--- src/rtl/lin_ahb_sram_pkg.sv ---
// Shared encodings for the AHB-to-SRAM slave: transfer type, response, size and FSM states.
package lin_ahb_sram_pkg;

    localparam logic [1:0] HTRANS_IDLE   = 2'b00;
    localparam logic [1:0] HTRANS_BUSY   = 2'b01;
    localparam logic [1:0] HTRANS_NONSEQ = 2'b10;
    localparam logic [1:0] HTRANS_SEQ    = 2'b11;

    localparam logic [1:0] HRESP_OKAY  = 2'b00;
    localparam logic [1:0] HRESP_ERROR = 2'b01;

    localparam logic [2:0] HSIZE_BYTE = 3'b000;
    localparam logic [2:0] HSIZE_HALF = 3'b001;
    localparam logic [2:0] HSIZE_WORD = 3'b010;

    localparam logic [3:0] BE_ALL = 4'b1111;

    typedef enum logic [2:0] {
        ST_IDLE    = 3'd0,
        ST_WR      = 3'd1,
        ST_RD      = 3'd2,
        ST_RD_WAIT = 3'd3,
        ST_ERR1    = 3'd4,
        ST_ERR2    = 3'd5
    } state_e;

endpackage

--- src/rtl/lin_ahb_sram_slave_if.sv ---
// AHB-Lite slave-side bus bundle; hready is the bus-level ready returned by the interconnect.
interface lin_ahb_sram_slave_if #(
    parameter int ADDR_WIDTH = 16,
    parameter int DATA_WIDTH = 32
);
    logic                  hsel;
    logic [ADDR_WIDTH-1:0] haddr;
    logic [1:0]            htrans;
    logic [2:0]            hsize;
    logic [2:0]            hburst;
    logic                  hwrite;
    logic                  hready;
    logic [DATA_WIDTH-1:0] hwdata;
    logic                  hreadyout;
    logic [1:0]            hresp;
    logic [DATA_WIDTH-1:0] hrdata;

    modport master (
        output hsel, haddr, htrans, hsize, hburst, hwrite, hready, hwdata,
        input  hreadyout, hresp, hrdata
    );

    modport slave (
        input  hsel, haddr, htrans, hsize, hburst, hwrite, hready, hwdata,
        output hreadyout, hresp, hrdata
    );
endinterface

--- src/rtl/lin_ahb_sram_be_gen.sv ---
// Byte-lane decode of address LSBs and transfer size, flagging oversize or misaligned transfers.
// Purely combinational, no backpressure.
module lin_ahb_sram_be_gen
    import lin_ahb_sram_pkg::*;
(
    input  logic [1:0] addr_lo,
    input  logic [2:0] hsize,
    output logic [3:0] be,
    output logic       err
);

    always_comb begin
        be  = 4'b0000;
        err = 1'b0;
        case (hsize)
            HSIZE_BYTE: be = 4'b0001 << addr_lo;
            HSIZE_HALF: begin
                be  = addr_lo[1] ? 4'b1100 : 4'b0011;
                err = addr_lo[0];
            end
            HSIZE_WORD: begin
                be  = BE_ALL;
                err = |addr_lo;
            end
            default: err = 1'b1;
        endcase
    end

endmodule

--- src/rtl/lin_ahb_sram_slave.sv ---
// AHB-Lite slave bridging onto a single-port synchronous SRAM with one-cycle read latency.
// Zero-wait writes and reads; one wait state for a read right after a write, two-cycle ERROR.
module lin_ahb_sram_slave
    import lin_ahb_sram_pkg::*;
#(
    parameter int ADDR_WIDTH = 16,
    parameter int DATA_WIDTH = 32
) (
    input  logic                  hclk,
    input  logic                  hresetn,
    lin_ahb_sram_slave_if.slave   ahb,
    output logic                  sram_cs,
    output logic                  sram_we,
    output logic [3:0]            sram_be,
    output logic [ADDR_WIDTH-3:0] sram_addr,
    output logic [DATA_WIDTH-1:0] sram_wdata,
    input  logic [DATA_WIDTH-1:0] sram_rdata
);

    state_e                state_q;
    state_e                state_nxt;
    logic [ADDR_WIDTH-3:0] addr_q;
    logic [3:0]            be_q;
    logic [2:0]            size_q;

    logic [3:0]            be_dec;
    logic                  size_err;
    logic                  evaluating;
    logic                  accept;
    logic                  acc_wr;
    logic                  acc_rd;
    logic                  acc_err;
    logic                  rd_now;

    lin_ahb_sram_be_gen u_be_gen (
        .addr_lo (ahb.haddr[1:0]),
        .hsize   (ahb.hsize),
        .be      (be_dec),
        .err     (size_err)
    );

    // RD_WAIT and ERR1 stall the bus, so no new address phase can be taken there.
    assign evaluating = (state_q != ST_RD_WAIT) && (state_q != ST_ERR1);
    assign accept     = hresetn & evaluating & ahb.hsel & ahb.hready & ahb.htrans[1];
    assign acc_err    = accept & size_err;
    assign acc_wr     = accept & ~size_err & ahb.hwrite;
    assign acc_rd     = accept & ~size_err & ~ahb.hwrite;
    // The RAM port belongs to the write data phase in WR, so a read there is deferred.
    assign rd_now     = acc_rd & (state_q != ST_WR);

    always_ff @(posedge hclk or negedge hresetn) begin
        if (!hresetn) begin
            state_q <= ST_IDLE;
        end else begin
            state_q <= state_nxt;
        end
    end

    always_comb begin
        state_nxt = state_q;
        case (state_q)
            ST_RD_WAIT: state_nxt = ST_RD;
            ST_ERR1:    state_nxt = ST_ERR2;
            default: begin
                if (ahb.hready) begin
                    if (acc_err) begin
                        state_nxt = ST_ERR1;
                    end else if (acc_wr) begin
                        state_nxt = ST_WR;
                    end else if (acc_rd) begin
                        state_nxt = (state_q == ST_WR) ? ST_RD_WAIT : ST_RD;
                    end else begin
                        state_nxt = ST_IDLE;
                    end
                end
            end
        endcase
    end

    always_ff @(posedge hclk or negedge hresetn) begin
        if (!hresetn) begin
            addr_q <= '0;
            be_q   <= 4'b0000;
            size_q <= 3'b000;
        end else if (acc_wr || acc_rd) begin
            addr_q <= ahb.haddr[ADDR_WIDTH-1:2];
            be_q   <= acc_wr ? be_dec : BE_ALL;
            size_q <= ahb.hsize;
        end
    end

    always_comb begin
        ahb.hreadyout = 1'b1;
        ahb.hresp     = HRESP_OKAY;
        ahb.hrdata    = '0;
        sram_cs       = 1'b0;
        sram_we       = 1'b0;
        sram_be       = 4'b0000;
        sram_addr     = '0;
        sram_wdata    = '0;
        case (state_q)
            ST_WR: begin
                sram_cs    = 1'b1;
                sram_we    = 1'b1;
                sram_be    = be_q;
                sram_addr  = addr_q;
                sram_wdata = ahb.hwdata;
            end
            ST_RD: begin
                ahb.hrdata = sram_rdata;
            end
            ST_RD_WAIT: begin
                ahb.hreadyout = 1'b0;
                sram_cs       = 1'b1;
                sram_be       = BE_ALL;
                sram_addr     = addr_q;
            end
            ST_ERR1: begin
                ahb.hreadyout = 1'b0;
                ahb.hresp     = HRESP_ERROR;
            end
            ST_ERR2: begin
                ahb.hresp = HRESP_ERROR;
            end
            default: ;
        endcase
        if (rd_now) begin
            sram_cs   = 1'b1;
            sram_we   = 1'b0;
            sram_be   = BE_ALL;
            sram_addr = ahb.haddr[ADDR_WIDTH-1:2];
        end
    end

    // hburst is ignored; htrans[0] only separates NONSEQ from SEQ, which are treated alike.
    logic unused_bits;
    assign unused_bits = ^{1'b0, ahb.hburst, ahb.htrans[0], size_q};

endmodule

--- src/flat_wrapper.sv ---
// flat-port wrapper written by rule: the top's interface ports become plain ports
module lin_ahb_sram_slave_flat import lin_ahb_sram_pkg::*;
#(
    parameter int ADDR_WIDTH = 16,
    parameter int DATA_WIDTH = 32
)
  (hclk, hresetn, sram_cs, sram_we, sram_be, sram_addr, sram_wdata, sram_rdata, ahb_hsel, ahb_haddr, ahb_htrans, ahb_hsize, ahb_hburst, ahb_hwrite, ahb_hready, ahb_hwdata, ahb_hreadyout, ahb_hresp, ahb_hrdata);
  lin_ahb_sram_slave_if #(.ADDR_WIDTH(ADDR_WIDTH), .DATA_WIDTH(DATA_WIDTH)) ahb_i ();
  input  logic hclk;
  input  logic hresetn;
  output logic sram_cs;
  output logic sram_we;
  output logic [3:0] sram_be;
  output logic [ADDR_WIDTH-3:0] sram_addr;
  output logic [DATA_WIDTH-1:0] sram_wdata;
  input  logic [DATA_WIDTH-1:0] sram_rdata;
  input wire logic [$bits(ahb_i.hsel)-1:0] ahb_hsel;
  input wire logic [$bits(ahb_i.haddr)-1:0] ahb_haddr;
  input wire logic [$bits(ahb_i.htrans)-1:0] ahb_htrans;
  input wire logic [$bits(ahb_i.hsize)-1:0] ahb_hsize;
  input wire logic [$bits(ahb_i.hburst)-1:0] ahb_hburst;
  input wire logic [$bits(ahb_i.hwrite)-1:0] ahb_hwrite;
  input wire logic [$bits(ahb_i.hready)-1:0] ahb_hready;
  input wire logic [$bits(ahb_i.hwdata)-1:0] ahb_hwdata;
  output wire logic [$bits(ahb_i.hreadyout)-1:0] ahb_hreadyout;
  output wire logic [$bits(ahb_i.hresp)-1:0] ahb_hresp;
  output wire logic [$bits(ahb_i.hrdata)-1:0] ahb_hrdata;
  assign ahb_i.hsel = ahb_hsel;
  assign ahb_i.haddr = ahb_haddr;
  assign ahb_i.htrans = ahb_htrans;
  assign ahb_i.hsize = ahb_hsize;
  assign ahb_i.hburst = ahb_hburst;
  assign ahb_i.hwrite = ahb_hwrite;
  assign ahb_i.hready = ahb_hready;
  assign ahb_i.hwdata = ahb_hwdata;
  assign ahb_hreadyout = ahb_i.hreadyout;
  assign ahb_hresp = ahb_i.hresp;
  assign ahb_hrdata = ahb_i.hrdata;
  lin_ahb_sram_slave #(.ADDR_WIDTH(ADDR_WIDTH), .DATA_WIDTH(DATA_WIDTH)) u_core (.hclk(hclk), .hresetn(hresetn), .ahb(ahb_i), .sram_cs(sram_cs), .sram_we(sram_we), .sram_be(sram_be), .sram_addr(sram_addr), .sram_wdata(sram_wdata), .sram_rdata(sram_rdata));
endmodule
--- config.mk ---
export PLATFORM = ihp-sg13g2
export DESIGN_NAME = lin_ahb_sram_slave_flat
export DESIGN_NICKNAME = d
export VERILOG_FILES = /design/src/rtl/lin_ahb_sram_pkg.sv /design/src/rtl/lin_ahb_sram_slave_if.sv /design/src/rtl/lin_ahb_sram_be_gen.sv /design/src/rtl/lin_ahb_sram_slave.sv /design/src/flat_wrapper.sv
export SDC_FILE = /design/constraint.sdc
export NUM_CORES = 1
export LEC_CHECK = 0
export CORE_ASPECT_RATIO = 0.9
export CORE_MARGIN = 20
export CORE_UTILIZATION = 55
export CTS_CLUSTER_DIAMETER = 40
export CTS_CLUSTER_SIZE = 6
export DETAILED_ROUTE_END_ITERATION = 12
export DONT_BUFFER_PORTS = 1
export GPL_ROUTABILITY_DRIVEN = 0
export PLACE_DENSITY_LB_ADDON = 0.2
export SLEW_MARGIN = 20
export SYNTH_ARGS = -nofsm -noshare
export SYNTH_HDL_FRONTEND = slang
export SYNTH_HIERARCHICAL = 1
export SYNTH_SLANG_ARGS = --single-unit
--- constraint.sdc ---
create_clock -name hclk -period 4.2 [get_ports hclk]
set_input_delay 1.05 -clock hclk [delete_from_list [all_inputs] [get_ports hclk]]
set_output_delay 1.05 -clock hclk [all_outputs]
set_load 0.005 [all_outputs]
==> results of run 1 <==
==> cell type report <==
class / count / area, um^2 / area share
inverters: 10 / 54.43 / 0.01786
clock inverters: 3 / 16.33 / 0.005357
flip-flops and latches: 21 / 1029 / 0.3375
tie cells: 1 / 7.258 / 0.002381
clock buffers: 5 / 72.58 / 0.02381
repair buffers: 19 / 137.9 / 0.04524
multi-input cells: 165 / 1731 / 0.5679
==> worst reg2reg max path, stage delays in order, from the launching register on <==
cell and delay [ps]:
sg13g2_dfrbpq_1 210, sg13g2_buf_1 140, sg13g2_nor2_1 110, sg13g2_a22oi_1 140, sg13g2_nand2_2 120, sg13g2_buf_1 200
sg13g2_buf_1 250, sg13g2_mux2_2 230
==> sequential cells by signal (all words and copies together), names as in the netlist <==
signal          count
u_core/addr_q      14
u_core/state_q      3
u_core/be_q         4
==> stage by stage <==
| stage | worst slack, ps | total power (W) | std cells | util | hold WS, ps |
|---|---|---|---|---|---|
| 2_1_floorplan | 1293 | 0.0005297 | 212 | - | 298.0 |
| 3_3_place_gp | 1089 | 0.0005723 | 216 | 0.5922 | 308.4 |
| 3_5_place_dp | 1068 | 0.0005804 | 216 | 0.5922 | 310.8 |
| 4_1_cts | 1068 | 0.0006713 | 224 | 0.6100 | 323.9 |
| 5_1_grt | 937.8 | 0.0007013 | 224 | 0.6100 | 329.1 |
| 6_report | 1066 | 0.0006656 | 224 | 0.6100 | 320.3 |
==> cells in the mapped netlist <==
| cell | count |
|---|---|
| sg13g2_a21o_1 | 15 |
| sg13g2_buf_2 | 7 |
| sg13g2_or2_1 | 2 |
| sg13g2_mux2_1 | 11 |
| sg13g2_and2_1 | 80 |
| sg13g2_dfrbpq_1 | 21 |
| sg13g2_a21oi_1 | 14 |
| sg13g2_nor2_2 | 1 |
| sg13g2_nor3_1 | 2 |
| sg13g2_nand3_1 | 1 |
| sg13g2_nor2b_2 | 1 |
| sg13g2_nor2b_1 | 4 |
| sg13g2_buf_8 | 2 |
| sg13g2_inv_1 | 10 |
| sg13g2_nor2_1 | 6 |
| sg13g2_nor4_1 | 1 |
| sg13g2_nand2_2 | 1 |
| sg13g2_mux2_2 | 7 |
| sg13g2_a22oi_1 | 2 |
| sg13g2_o21ai_1 | 5 |
| sg13g2_buf_1 | 5 |
| sg13g2_tielo | 1 |
| sg13g2_buf_16 | 1 |
| sg13g2_nand3b_1 | 1 |
| sg13g2_nand2_1 | 3 |
| sg13g2_nand4_1 | 2 |
| sg13g2_nand2b_1 | 6 |
==> layer usage <==
metal	track usage	routed length [um]	part of all wire
Metal2	0.2159	4258	0.49
Metal3	0.1451	4385	0.50
Metal4	0	81	0.0093
Metal5	0	0	0
==> report_power, final <==
| group | internal [W] | total, W | switching, W |
|---|---|---|---|
| clock network | 0.0000460 | 0.0000907 | 0.0000446 |
| logic | 0.0000975 | 0.000210 | 0.000112 |
| registers | 0.000344 | 0.000365 | 0.0000206 |
| total | 0.000488 | 0.000666 | 0.000178 |
==> final timing paths <==
path | start | end | slack [ps] | cells after the start
setup / recovery | ahb_haddr[1] | sram_addr[4] | 1070 | 7
hold / removal | u_core/addr_q[6]$_DFFE_PN0P_ | u_core/addr_q[6]$_DFFE_PN0P_ | 320 | 1
setup reg to reg | u_core/state_q[0]$_DFFE_PN0P_ | u_core/addr_q[13]$_DFFE_PN0P_ | 2700 | 7
hold reg to reg | u_core/addr_q[6]$_DFFE_PN0P_ | u_core/addr_q[6]$_DFFE_PN0P_ | 320 | 1
max in group asynchronous | hresetn | u_core/state_q[0]$_DFFE_PN0P_ | 3220 | 0
min in group asynchronous | hresetn | u_core/addr_q[8]$_DFFE_PN0P_ | 960 | 0
==> logic make-up after synthesis <==
| family | count (synthesis) | synth area share |
|---|---|---|
| compound gates | 36 | 0.1276 |
| flops | 21 | 0.3414 |
| simple gates | 111 | 0.3341 |
| mux | 18 | 0.1126 |
| buf+inv | 25 | 0.08188 |
| other cells | 1 | 0.002408 |
==> metrics.log, run 1 <==
[metrics] vias in the first global route: between 1000 and 1500
[metrics] clock-pin slew of the registers on the worst-case setup and hold paths: 40 ps
[metrics] number of ports placed on the die boundary: 180
[metrics] Pwr Density: 218.4 nW/um^2
[metrics] most frequent standard cell in the layout excluding fill and tap cells: sg13g2_and2_1
[metrics] Die ar.: 13010 um^2
[metrics] crit end category: output port
[metrics] Fin Clk Skew: about 6 ps
[metrics] number of max-slew violations in the final report: 0
[metrics] routed length per instance: approximately 39 um
[metrics] number of levels in the clock H-tree: 2
[metrics] clock tree from TritonCTS: done
[metrics] crit path kind: in -> out
[metrics] worst min path class: reg -> reg
[metrics] cts hold-fix bufs: 0
[metrics] number of core rows: 17
[metrics] number of buffers created by CTS: 5
[metrics] synthesized instance count: 212
[metrics] share of final-layout standard cells stronger than drive strength 1: 0.06696
[metrics] Post-Syn Area: ~3000 um^2
[metrics] cell breakdown of the critical path: nor3_1 > o21ai_1 > or2_1 > nor2_1 > and2_1 > buf_1 > a21o_1
[metrics] final setup fails: 0
[metrics] biggest area contributors in the synthesized netlist: sg13g2_dfrbpq_1 34%, sg13g2_and2_1 24%, sg13g2_mux2_1 6.6%, sg13g2_a21o_1 6.3%, sg13g2_mux2_2 4.6%
[metrics] width of the die: 118.0 um
[metrics] number of antenna violations at the first check in global routing: 0
[metrics] count of distinct cell types in the synthesized netlist: 27
[metrics] total via count in the routed design: approximately 1500
[metrics] area delta synth->final: 1.144%
[metrics] number of vias per cell after detailed routing: approximately 6.5
[metrics] syn_nets: 305
[metrics] clock sink total: 21
[metrics] Max IR drop VDD: 2.367 mV
[metrics] DRC Markers: 0
[metrics] port buffer count: 0
[metrics] largest net degree at the start of global routing: 23
[metrics] sum of buffers and inverters on the critical path: 1
[metrics] detailed placement HPWL: 7.787 mm
[metrics] root buffer cell: sg13g2_buf_4
[metrics] overall track demand over capacity in global routing: 0.08811
[metrics] total wire length after detailed routing: about 8.7 mm
[metrics] placeable core area: between 4000 and 5000 um^2
[metrics] latest clock arrival within the worst-skew pair: between 150 and 200 ps
[metrics] Max stage delay on crit path: approximately 190 ps
[metrics] maximum buffer depth of the clock tree: 2
[metrics] Leak Pwr: 135.0 nW
[metrics] number of nets still failing antenna checks after routing: 0
[metrics] post-cts repair resize count: 0
[metrics] post-route fraction of the period consumed by the critical path: 0.7462
[metrics] run status: finished clean
[metrics] tap cell count: 0
[metrics] number of synthesized register bits: 21
[metrics] count of endpoints failing hold in the final timing report: 0
[metrics] GR Overflow Total: 0
[metrics] Synth top area share: 0.3414
[metrics] wire length of the first global-routing pass: 12.40 mm
[metrics] Detailed Routing Iterations Pass 1: 4
[metrics] Iter 0 DRT Violations: between 70 and 80
[metrics] number of max-capacitance violations reported: 0
[metrics] crit path max fanout: 8
[metrics] biggest area consumer among synthesized cells: sg13g2_dfrbpq_1
[metrics] Warnings, synthesis: 5
[metrics] post-route minimum period: 3134 ps
[metrics] achievable frequency: 0.3191 GHz
[metrics] slew at the pin with the worst max-slew slack: between 300 and 400 ps
[metrics] filler cell count in the final layout: ~280
[metrics] total negative setup slack: 0 ps
[metrics] max-fanout violation count: 0
[metrics] Final Net Count: 316
[metrics] post-CTS setup repair buffer count: 0
[metrics] post-route cell area: 3048 um^2
[metrics] Worst EP arrival: 2080 ps
[metrics] most frequent cells in the layout: 80 x sg13g2_and2_1, 21 x sg13g2_dfrbpq_1, 19 x sg13g2_buf_1, 15 x sg13g2_a21o_1, 14 x sg13g2_a21oi_1
[metrics] area after detailed placement: 2959 um^2
[metrics] die boundary height: 110.2 um
[metrics] unrepaired setup endpoints after global routing: no
[metrics] worst path required time: 3150 ps
[metrics] effective utilization at floorplan: 0.6031
[metrics] slowest cell on the critical path: sg13g2_and2_1
[metrics] sequential cell area fraction in the yosys report: 0.3414
[metrics] Worst Setup Start Kind: input pin
[metrics] top cell family by delay on the critical path: simple AND/OR/NAND/NOR gates
[metrics] post-synthesis average cell area: approximately 14 um^2
[metrics] antenna cell count: 0
[metrics] Slew Limit Headroom: 0.8762
(Power assumes the default switching activity.)
==> run 2, diff against run 1 <==
Clock period 4.2 ns to 3.2 ns, I/O delays scaled along.
==> metrics.log, run 2 (synthesis gave the netlist of run 1 again) <==
[metrics] cts hold-fix bufs: 0
[metrics] Metal2 routed wirelength after detailed routing: 4.541 mm
[metrics] most frequent cells in the layout: 80 x sg13g2_and2_1, 21 x sg13g2_dfrbpq_1, 19 x sg13g2_buf_1, 15 x sg13g2_a21o_1, 14 x sg13g2_a21oi_1
[metrics] detailed placement HPWL: 7.952 mm
[metrics] crit path max fanout: 8
[metrics] Detailed Routing Iterations Pass 1: 4
[metrics] total wire length after detailed routing: between 8 and 9 mm
[metrics] Iter 0 DRT Violations: 71
[metrics] crit end category: output port
[metrics] cell breakdown of the critical path: nor3_1 > o21ai_1 > or2_1 > nor2_1 > and2_1 > buf_1 > a21o_1
[metrics] max-fanout violation count: 0
[metrics] effective utilization at floorplan: 0.6031
[metrics] worst-case hold slack: 319.7 ps
[metrics] post-route fraction of the period consumed by the critical path: 0.8346
[metrics] number of antenna violations at the first check in global routing: 0
[metrics] post-cts repair resize count: 0
[metrics] routed length per instance: 40.13 um
[metrics] busiest layer in global routing: Metal2
[metrics] number of buffers created by CTS: 5
[metrics] overall track demand over capacity in global routing: 0.09047
[metrics] Fin Clk Skew: 1.571 ps
[metrics] number of nets still failing antenna checks after routing: 0
[metrics] number of levels in the clock H-tree: 2
[metrics] number of vias per cell after detailed routing: 6.683
[metrics] worst min path class: reg -> reg
[metrics] port buffer count: 0
[metrics] global-route track usage on Metal2: 0.2301
[metrics] post-CTS setup repair buffer count: 0
[metrics] Metal4 GRT Util: 0.0007270
[metrics] wire length of the first global-routing pass: between 10 and 15 mm
[metrics] Leak Pwr: 134.6 nW
[metrics] top cell family by delay on the critical path: simple AND/OR/NAND/NOR gates
[metrics] tap cell count: 0
[metrics] share of final-layout standard cells stronger than drive strength 1: 0.06696
[metrics] clock sink total: 21
[metrics] Max stage delay on crit path: 200 ps
[metrics] placeable core area: roughly 5000 um^2
[metrics] clock-pin slew of the registers on the worst-case setup and hold paths: 40 ps
[metrics] GR Overflow Total: 0
[metrics] unrepaired setup endpoints after global routing: no
[metrics] number of max-slew violations in the final report: 0
[metrics] post-route minimum period: 2671 ps
[metrics] largest registers in the final layout: u_core/addr_q: 14 flops, u_core/be_q: 4 flops, u_core/state_q: 3 flops
[metrics] Worst Setup Start Kind: input pin
[metrics] crit path kind: in -> out
[metrics] Final Net Count: around 320
[metrics] detailed-routed wire length on Metal4: about 130 um
[metrics] die boundary height: roughly 110 um
[metrics] antenna cell count: 0
[metrics] most frequent standard cell in the layout excluding fill and tap cells: sg13g2_and2_1
[metrics] final setup fails: 0
[metrics] sum of buffers and inverters on the critical path: 1
[metrics] width of the die: approximately 120 um
[metrics] root buffer cell: sg13g2_buf_4
[metrics] DRC Markers: 0
[metrics] largest net degree at the start of global routing: 23
[metrics] Pwr Density: 288.8 nW/um^2
[metrics] max reg flops: 14
[metrics] vias in the first global route: 1413
[metrics] largest reg by FF count: u_core/addr_q
[metrics] clock tree from TritonCTS: done
[metrics] total via count in the routed design: 1497
[metrics] maximum buffer depth of the clock tree: 2
[metrics] Die ar.: 13010 um^2
[metrics] achievable frequency: 0.3744 GHz
[metrics] total negative setup slack: 0 ps
[metrics] area delta synth->final: 1.144%
[metrics] worst path required time: between 2000 and 2500 ps
[metrics] Metal3 GRT Util: 0.1421
[metrics] slew at the pin with the worst max-slew slack: 320.0 ps
[metrics] Max IR drop VDD: 1.852 mV
[metrics] slowest cell on the critical path: sg13g2_and2_1
[metrics] number of max-capacitance violations reported: 0
[metrics] WL Metal3: 4.314 mm
[metrics] run status: finished clean
[metrics] number of core rows: 17
[metrics] count of endpoints failing hold in the final timing report: 0
[metrics] latest clock arrival within the worst-skew pair: 190 ps
[metrics] Slew Limit Headroom: 0.8724
[metrics] Worst EP arrival: 1870 ps
[metrics] number of ports placed on the die boundary: 180
run 2: layer usage:
metal,share of wire,up-vias
Metal4,0.014,2
Metal2,0.51,741
Metal1,-,720
Metal5,0.00045,-
Metal3,0.48,34
run 2: where the power goes:
part,internal (W),total [W],switching (W)
logic,0.000128,0.000280,0.000152
registers,0.000452,0.000480,0.0000280
clock network,0.0000604,0.000120,0.0000598
run 2: path summary, 6_finish.rpt:
path,start,slack [ps],cells after the start,end
worst min-delay path,u_core/addr_q[6]$_DFFE_PN0P_,320,1,u_core/addr_q[6]$_DFFE_PN0P_
min in group asynchronous,hresetn,710,0,u_core/addr_q[4]$_DFFE_PN0P_
worst max register to register,u_core/state_q[0]$_DFFE_PN0P_,1680,7,u_core/addr_q[13]$_DFFE_PN0P_
max in group asynchronous,hresetn,2470,0,u_core/state_q[0]$_DFFE_PN0P_
worst max-delay path,ahb_haddr[1],530,7,sram_addr[4]
worst min register to register,u_core/addr_q[6]$_DFFE_PN0P_,320,1,u_core/addr_q[6]$_DFFE_PN0P_
run 2: area by class of cell:
type / instances / area (um^2)
fill: 275 / 1949
multi-input combinational: 165 / 1731
sequential: 21 / 1029
timing repair buffer: 19 / 137.9
clock buffer: 5 / 72.58
inverter: 10 / 54.43
clock inverter: 3 / 16.33
tie: 1 / 7.258
run 2: per-stage QoR:
stage / instances / cell area [um^2] / setup slack (ps) / util / power [W]
finish: 224 / 3048 / 529.4 / 0.6100 / 0.0008805
detailed placement: 216 / 2959 / 535.3 / 0.5922 / 0.0007645
global route: 224 / 3048 / 437.4 / 0.6100 / 0.0009252
floorplan: 212 / 3014 / 792.9 / - / 0.0006952
CTS: 224 / 3048 / 530.9 / 0.6100 / 0.0008857
global placement: 216 / 2959 / 591.3 / 0.5922 / 0.0007511
run 2: worst reg2reg max path: cells and delay by family, from the launching register on:
| family | cells | stage delay, ps |
|---|---|---|
| AOI/OAI and AO/OA | 1 | 140 |
| buffers and inverters | 3 | 600 |
| DFF | 1 | 210 |
| muxes | 1 | 230 |
| and+or+nand+nor | 2 | 230 |
